--- src/rtl/spi_packet_slave.sv ---
`default_nettype none
// ============================================================================
// Module   : spi_packet_slave
// Purpose  : SPI mode-0 slave. Receives one meta/prefix/data packet per
//            chip-select frame and shifts a queued reply out on miso.
//            Define SPI_PKT_CRC8_EN to append/check a CRC-8 trailer byte.
// Revision : 1.0  initial release
// ============================================================================
module spi_packet_slave #(
  parameter int META_W      = 8,
  parameter int PREFIX_W    = 64,
  parameter int DATA_W      = 256,
  parameter int SYNC_STAGES = 2
) (
  input  logic                clk,
  input  logic                rst,
  input  logic                sclk,
  input  logic                mosi,
  input  logic                cs,
  output logic                miso,
  output logic                RX_valid,
  output logic [META_W-1:0]   packet_meta_data,
  output logic [PREFIX_W-1:0] packet_prefix,
  output logic [DATA_W-1:0]   packet_data,
  input  logic                TX_valid,
  input  logic [META_W-1:0]   packet_meta_data_input,
  input  logic [PREFIX_W-1:0] packet_prefix_input,
  input  logic [DATA_W-1:0]   packet_data_input,
  output logic                tx_pending,
  output logic                frame_err,
  output logic                crc_err
);

  localparam int F = META_W + PREFIX_W + DATA_W;
`ifdef SPI_PKT_CRC8_EN
  localparam int CRC_W = 8;
`else
  localparam int CRC_W = 0;
`endif
  localparam int FT = F + CRC_W;
  localparam int CW = $clog2(FT + 1);

  typedef enum logic [1:0] {
    IDLE  = 2'd0,
    SHIFT = 2'd1,
    DONE  = 2'd2,
    ABORT = 2'd3
  } state_t;

  state_t state, state_nxt;

  logic [SYNC_STAGES-1:0] sclk_sync, cs_sync, mosi_sync;
  logic                   sclk_d, cs_d;
  logic                   sclk_s, cs_s, mosi_s;
  logic                   sclk_rise, sclk_fall, cs_rise, cs_fall;

  logic [CW-1:0]          cnt;
  logic [FT-2:0]          rx_sr;
  logic [FT-1:0]          rx_next;
  logic [FT-1:0]          tx_sr;
  logic [FT-1:0]          tx_load;
  logic [F-1:0]           hold;
  logic                   start_pend;
  logic                   start, finish, abort;
  logic                   rx_ok;

  assign sclk_s    = sclk_sync[SYNC_STAGES-1];
  assign cs_s      = cs_sync[SYNC_STAGES-1];
  assign mosi_s    = mosi_sync[SYNC_STAGES-1];
  assign sclk_rise = sclk_s & ~sclk_d;
  assign sclk_fall = ~sclk_s & sclk_d;
  assign cs_rise   = cs_s & ~cs_d;
  assign cs_fall   = ~cs_s & cs_d;

  // cs synchroniser resets to its idle (high) level so release is edge-free
  always_ff @(posedge clk or negedge rst) begin
    if (!rst) begin
      sclk_sync <= '0;
      mosi_sync <= '0;
      cs_sync   <= '1;
      sclk_d    <= 1'b0;
      cs_d      <= 1'b1;
    end else begin
      sclk_sync <= {sclk_sync[SYNC_STAGES-2:0], sclk};
      mosi_sync <= {mosi_sync[SYNC_STAGES-2:0], mosi};
      cs_sync   <= {cs_sync[SYNC_STAGES-2:0], cs};
      sclk_d    <= sclk_s;
      cs_d      <= cs_s;
    end
  end

  always_comb begin
    state_nxt = state;
    case (state)
      IDLE:    if (cs_fall || start_pend) state_nxt = SHIFT;
      SHIFT: begin
        if (sclk_rise && (cnt == CW'(FT - 1))) state_nxt = DONE;
        else if (cs_rise)                      state_nxt = ABORT;
      end
      DONE:    state_nxt = IDLE;
      ABORT:   state_nxt = IDLE;
      default: state_nxt = IDLE;
    endcase
  end

  assign start   = (state == IDLE)  && (state_nxt == SHIFT);
  assign finish  = (state == SHIFT) && (state_nxt == DONE);
  assign abort   = (state == SHIFT) && (state_nxt == ABORT);
  assign rx_next = {rx_sr, mosi_s};
  assign miso    = (state == SHIFT) && tx_sr[FT-1];

`ifdef SPI_PKT_CRC8_EN
  logic [7:0] rx_crc, tx_crc;

  function automatic logic [7:0] crc8_step(input logic [7:0] c, input logic b);
    crc8_step = {c[6:0], 1'b0} ^ ((c[7] ^ b) ? 8'h07 : 8'h00);
  endfunction

  assign rx_ok   = (rx_next[7:0] == rx_crc);
  assign tx_load = tx_pending ? {hold, 8'h00} : '0;
`else
  assign rx_ok   = 1'b1;
  assign tx_load = tx_pending ? hold : '0;
  assign crc_err = 1'b0;
`endif

  always_ff @(posedge clk or negedge rst) begin
    if (!rst) begin
      state            <= IDLE;
      cnt              <= '0;
      rx_sr            <= '0;
      tx_sr            <= '0;
      hold             <= '0;
      tx_pending       <= 1'b0;
      start_pend       <= 1'b0;
      RX_valid         <= 1'b0;
      frame_err        <= 1'b0;
      packet_meta_data <= '0;
      packet_prefix    <= '0;
      packet_data      <= '0;
`ifdef SPI_PKT_CRC8_EN
      rx_crc           <= '0;
      tx_crc           <= '0;
      crc_err          <= 1'b0;
`endif
    end else begin
      state     <= state_nxt;
      RX_valid  <= finish && rx_ok;
      frame_err <= abort || (finish && !rx_ok);
`ifdef SPI_PKT_CRC8_EN
      crc_err   <= finish && !rx_ok;
`endif

      if (TX_valid) begin
        hold       <= {packet_meta_data_input, packet_prefix_input, packet_data_input};
        tx_pending <= 1'b1;
      end else if (start) begin
        tx_pending <= 1'b0;
      end

      // a new frame may begin while DONE/ABORT is still being retired
      if (state == IDLE)
        start_pend <= 1'b0;
      else if ((state == DONE || state == ABORT) && cs_fall)
        start_pend <= 1'b1;

      if (start) begin
        cnt   <= '0;
        tx_sr <= tx_load;
`ifdef SPI_PKT_CRC8_EN
        rx_crc <= '0;
        tx_crc <= '0;
`endif
      end

      if (state == SHIFT) begin
        if (sclk_rise) begin
          rx_sr <= rx_next[FT-2:0];
          cnt   <= cnt + 1'b1;
`ifdef SPI_PKT_CRC8_EN
          if (cnt < CW'(F)) rx_crc <= crc8_step(rx_crc, mosi_s);
`endif
        end
        if (sclk_fall) begin
`ifdef SPI_PKT_CRC8_EN
          // after the last reply bit leaves, its CRC becomes the next byte out
          if (cnt == CW'(F)) begin
            tx_sr <= {crc8_step(tx_crc, tx_sr[FT-1]), {F{1'b0}}};
          end else begin
            tx_sr <= {tx_sr[FT-2:0], 1'b0};
            if (cnt != '0) tx_crc <= crc8_step(tx_crc, tx_sr[FT-1]);
          end
`else
          tx_sr <= {tx_sr[FT-2:0], 1'b0};
`endif
        end
        if (abort) tx_sr <= '0;
      end

      if (finish && rx_ok) begin
        packet_meta_data <= rx_next[FT-1 -: META_W];
        packet_prefix    <= rx_next[FT-1-META_W -: PREFIX_W];
        packet_data      <= rx_next[CRC_W +: DATA_W];
      end
    end
  end

endmodule
`default_nettype wire

--- config.mk ---
export PLATFORM = ihp-sg13g2
export DESIGN_NAME = spi_packet_slave
export DESIGN_NICKNAME = d
export VERILOG_FILES = /design/src/rtl/spi_packet_slave.sv
export SDC_FILE = /design/constraint.sdc
export NUM_CORES = 2
export LEC_CHECK = 0
export BUFFER_PORTS_ARGS = -buffer_cell sg13g2_buf_4
export CAP_MARGIN = 20
export CORE_ASPECT_RATIO = 1.2
export CORE_MARGIN = 20
export CORE_UTILIZATION = 60
export CTS_BUF_LIST = sg13g2_buf_8
export CTS_CLUSTER_DIAMETER = 200
export DETAILED_ROUTE_END_ITERATION = 7
export HOLD_SLACK_MARGIN = 0.05
export PLACE_DENSITY = 0.85
export SKIP_LAST_GASP = 1
export SYNTH_ARGS = -nofsm -noshare
export SYNTH_HDL_FRONTEND = slang
export SYNTH_SLANG_ARGS = --single-unit
--- constraint.sdc ---
create_clock -name clk -period 3.35 [get_ports clk]
set_clock_uncertainty 0.15 [all_clocks]
set_input_delay 0.67 -clock clk [delete_from_list [all_inputs] [get_ports clk]]
set_output_delay 0.67 -clock clk [all_outputs]
set_load 0.005 [all_outputs]
* Word-level counts from Yosys, hierarchy flattened
Index checks and enable logic that the tools add are counted. W data, S select, Z words.
Word-level totals: flip-flop bits (word level) 1334, bits of input ports 334, output and inout bits 333, word-level logic and storage cells 62
Cells by class: add/sub/neg operators 1, equal/unequal tests 7, mux-type cells 16, bitwise operators 8, reduce and logical (&&, ||, !) cells 13
Operators by type and width (number):
- $mux W328 | 5
- $mux W9 | 3
- $add A9 B1 Y9 const B | 1
- $eq A9 B9 Y1 const B | 1
- $eq A2 B2 Y1 const B | 4
- $logic_and A1 B1 Y1 | 6
- $mux W2 | 3
- $pmux W2 S3 | 1
- $and A1 B1 Y1 | 4
- $eq A2 B1 Y1 const B | 2
- $mux W1 | 4
- $not A1 Y1 | 4
- $reduce_bool A2 Y1 | 2
- $logic_not A2 Y1 | 1
- $logic_or A1 B1 Y1 | 2
- $reduce_and A2 Y1 | 1
- $reduce_or A2 Y1 | 1

* Longest topological paths before layout
depth in word-level cells 11, gate-level depth with buffers 9, depth with buffers taken out 4

* Least setup slack after synthesis
Ideal clock, no wire load.
kind input-to-reg, start in TX_valid, end reg hold[318], library setup time 0.122 ns, data arrival time 1.373 ns, data required time 3.078 ns, slack 1.706 ns, stages 5, buffers on the path 4, cells stage by stage buf_1 -> buf_2 -> buf_2 -> buf_1 -> mux2_1
RTL lines:
- start, declared | RTL line 25 | input logic TX_valid,
- end signal, assigned | RTL line 155 | hold <= {packet_meta_data_input, packet_prefix_input, packet_data_input};
- end, declared | RTL line 62 | logic [F-1:0] hold;
No word-level cell between the ends.

* Worst setup path in the final report
start reg state[0], end out miso
On the way: cells in the longest elaborated chain, start to end 2
RTL lines:
- start, declared | RTL line 50 | state_t state, state_nxt;
- start signal, assigned | RTL line 147 | state <= state_nxt;
- $eq A2 B1 Y1 | RTL line 110 | assign miso = (state == SHIFT) && tx_sr[FT-1];
- $logic_and A1 B1 Y1 | RTL line 110
- end, declared | RTL line 20 | output logic miso,
No other way between the ends.

==> flow_summary.json <==
{
  "cts_tree": "done",
  "cp.buffers_inverters": 2,
  "cp.arrival_ns": 1.46,
  "overflow": 0,
  "p_leak_nw": 4260,
  "synth_nets": 4458,
  "grtUsageTotal_pct": 12.3,
  "vias": 38400,
  "synthMuxAreaShare_pct": 17.1,
  "antenna_found_initial": 1,
  "synth_comb_area_leader": "multiplexers",
  "drt_iter0_markers": 2417,
  "fillCellCount": 6816,
  "gp_congestion": 0.583,
  "p_int_mw": 32.2,
  "drt_pass1_iterations": 7,
  "violations": "max-fanout violations",
  "cts-root-buf": "buf_8",
  "grt_max_degree": 17,
  "finalWirelength_um": 206000,
  "antenna_left": 0,
  "start_util_pct": 60.7,
  "netSwitchingPower_mw": 7.91,
  "vdd_drop_max_mv": 5.15,
  "tightest_slew_ns": 0.709,
  "p_sw_share_pct": 19.7,
  "cts_sinks": 1334,
  "p_clk_share_pct": 22.0,
  "yosys_warnings": 1,
  "cp_slowest_stage_delay_ns": 0.29,
  "rrSetupSlack_ns": 1.11,
  "cp.required_ns": 2.53,
  "insertion_delay_ns": 0.47,
  "synthDistinctLibCells": 29,
  "final_cells": 5429,
  "dp_hpwl_um": 160000,
  "grt_pass1_wl_um": 311000,
  "end_kind": "primary output",
  "synth_ff_type": "dfrbpq_1",
  "worstReg2RegStart": "state[0]$_DFF_PN0_",
  "regArea_um2": 65400,
  "synth_compound_area_share_pct": 4.62,
  "multi_input_area_um2": 34500,
  "period_minus_slack_ns": 2.28,
  "p_per_area_nw_per_um2": 331,
  "synth.avg_cell_area_um2": 25.5,
  "cts_buffer_depth": 4,
  "place_inst": 5202,
  "worstReg2RegEnd": "tx_sr[105]$_DFF_PN0_",
  "status": "finished with violations",
  "die-area_um2": 210000,
  "setup_violations": 0,
  "p_comb_share_pct": 14.0,
  "htreeDepth": 5,
  "routedWlPerCell_um": 37.9,
  "num_antenna_cells": 0,
  "setup_ws_ns": 1.07,
  "cp-startpoint": "state[0]$_DFF_PN0_",
  "io_pins": 667,
  "cap_violations": 0,
  "drive_above_1_share_pct": 21.3,
  "relSlewSlack_pct": 71.7,
  "io_buffers": 665,
  "period_share_pct": 68.2,
  "row_count": 120,
  "vias_per_cell": 7.07,
  "min_to": "cs_sync[1]$_DFF_PN1_",
  "fin_tns_setup_ns": 0,
  "synth-xor-area-share_pct": 0.0415,
  "cts_buffers": 216,
  "synthSimpleGateAreaFrac_pct": 11.1,
  "synthToLayoutAreaGrowth_pct": 15.4,
  "core_area_um2": 173000,
  "die_height_um": 498,
  "syn_inst": 4124,
  "final_net_count": 5757,
  "nWellTaps": 0,
  "hold_path_class": "register to register",
  "post-place-ws_ns": 1.03,
  "syn-cell-area_um2": 105000,
  "cp_top_family": "simple AND/OR/NAND/NOR gates",
  "rsz0062_at_grt": "false",
  "hold_viol_final": 0,
  "hold_path.startpoint": "cs_sync[0]$_DFF_PN1_",
  "grt_pass1_vias": 40500,
  "final_max_slew_viol_count": 0,
  "crit_chain": "nor2b_1 > buf_1 > and2_1 > buf_4",
  "path_max_fanout": 8,
  "clock.fmax_ghz": 0.438,
  "cp-start-kind": "register",
  "clk_pin_slew_ns": 0.03,
  "p_seq_share_pct": 63.9,
  "cts_setup_buffers": 0,
  "hold_depth": 0,
  "ys_seq_area_share_pct": 62.2,
  "synth.ff_latch_count": 1334,
  "fanout_violations": 1,
  "cp_slowest_cell": "nor2b_1",
  "rr_worst_depth": 8,
  "post_cts_resized": 0,
  "drc": 0,
  "dieWidth_um": 422,
  "crit_type": "register to primary output"
}
[cells in the final DEF, fill, tap and decap left out, drive strengths merged, types with 2 or more instances in the layout]
cell type       n
nor3          327
buf          1730
nor2b           3
dlygate4sd3     3
inv            10
o21ai           2
xnor2           2
dfrbpq       1334
nor2          338
nand4           2
nand2b          3
and2            3
mux2          987
nand3          10
a221oi        327
a22oi           2
nand2           5
a21o            2
or2             3
nor4          329
a21oi           4
[stage by stage]
stage	cell area [um2]	util (%)	hold slack [ns]	power, mW
after floorplan	105000	-	0.0336	29.6
after global routing	121000	70.0	0.0591	41.4
after global placement	116000	67.0	0.0346	31.1
final	121000	70.0	0.0637	40.1
after detailed placement	116000	67.0	0.0378	31.4
after CTS	121000	70.0	0.0604	40.1
[worst max-delay path by stage]
stage / endpoint / cells past startpoint / slack [ns]
2_1_floorplan: hold[318]$_DFFE_PN0P_ / 5 / 1.71
3_3_place_gp: tx_sr[189]$_DFF_PN0_ / 8 / 1.07
3_5_place_dp: tx_sr[224]$_DFF_PN0_ / 8 / 1.03
4_1_cts: miso / 4 / 0.95
5_1_grt: tx_sr[224]$_DFF_PN0_ / 8 / 0.84
6_report: miso / 4 / 1.07
[cells by family (layout without fill, tap and decap cells)]
logic type | after synthesis | in the layout
AOI/OAI and AO/OA | 337 | 337
xor gates and xnor gates | 3 | 3
buffers and inverters | 438 | 1743
DFF | 1334 | 1334
muxes | 987 | 987
other | 1 | 1
and+or+nand+nor | 1024 | 1024
[per-layer routing]
metal	GRT usage, %	wire length (um)
Metal5	0	12
Metal4	0.211	6150
Metal3	18.6	87000
Metal2	31.8	113000
[worst register-to-register path: stages (launching register included)]
cell and delay [ns]:
dfrbpq_1 0.21, nor2b_1 0.29, nand3_1 0.16, a21oi_2 0.27, buf_1 0.21, buf_1 0.21, buf_1 0.23, buf_1 0.28
nor4_2 0.11
[sequential cells by signal, summed over array words and instances, names as in the netlist, 8 cells and up]
name,cells
cnt,9
hold,328
packet_prefix,64
tx_sr,328
packet_meta_data,8
rx_sr,327
packet_data,256
[synth_stat cells (10+ instances only)]
master,number,area share (%)
a221oi_1,327,4.5
buf_2,80,0.69
buf_1,261,1.8
nand3_1,10,0.086
mux2_1,987,17
nor2_1,338,2.3
buf_4,17,0.23
buf_8,44,0.99
nor4_2,222,4.6
dfrbpq_1,1334,62
nor4_1,107,1.1
nor3_1,327,2.8
buf_16,27,1.2
[power groups by stage]
stage | registers, mW | logic [mW] | clock network, mW
floorplan | 25.5 | 4.11 | 0
global route | 25.8 | 6.20 | 9.39
CTS | 25.6 | 5.61 | 8.83
global placement | 25.8 | 5.34 | 0
detailed placement | 25.8 | 5.57 | 0
finish | 25.6 | 5.63 | 8.84
[final cells by class]
| cell class | count | share of cell area [%] |
|---|---|---|
| Clock buffer | 223 | 4.34 |
| Clock inverter | 1 | 0.00599 |
| Inverter | 9 | 0.0404 |
| Multi-Input combinational cell | 2351 | 28.5 |
| Sequential cell | 1334 | 53.9 |
| Timing Repair Buffer | 1510 | 13.2 |
| Tie cell | 1 | 0.00599 |
[what timing repair did]
action / 4_1_cts / 5_1_grt
setup endpoints to repair: 0 / 0
hold buffers: 2 / 1
endpoints found under the hold margin: 2 / 1
(Power assumes the default switching activity.)
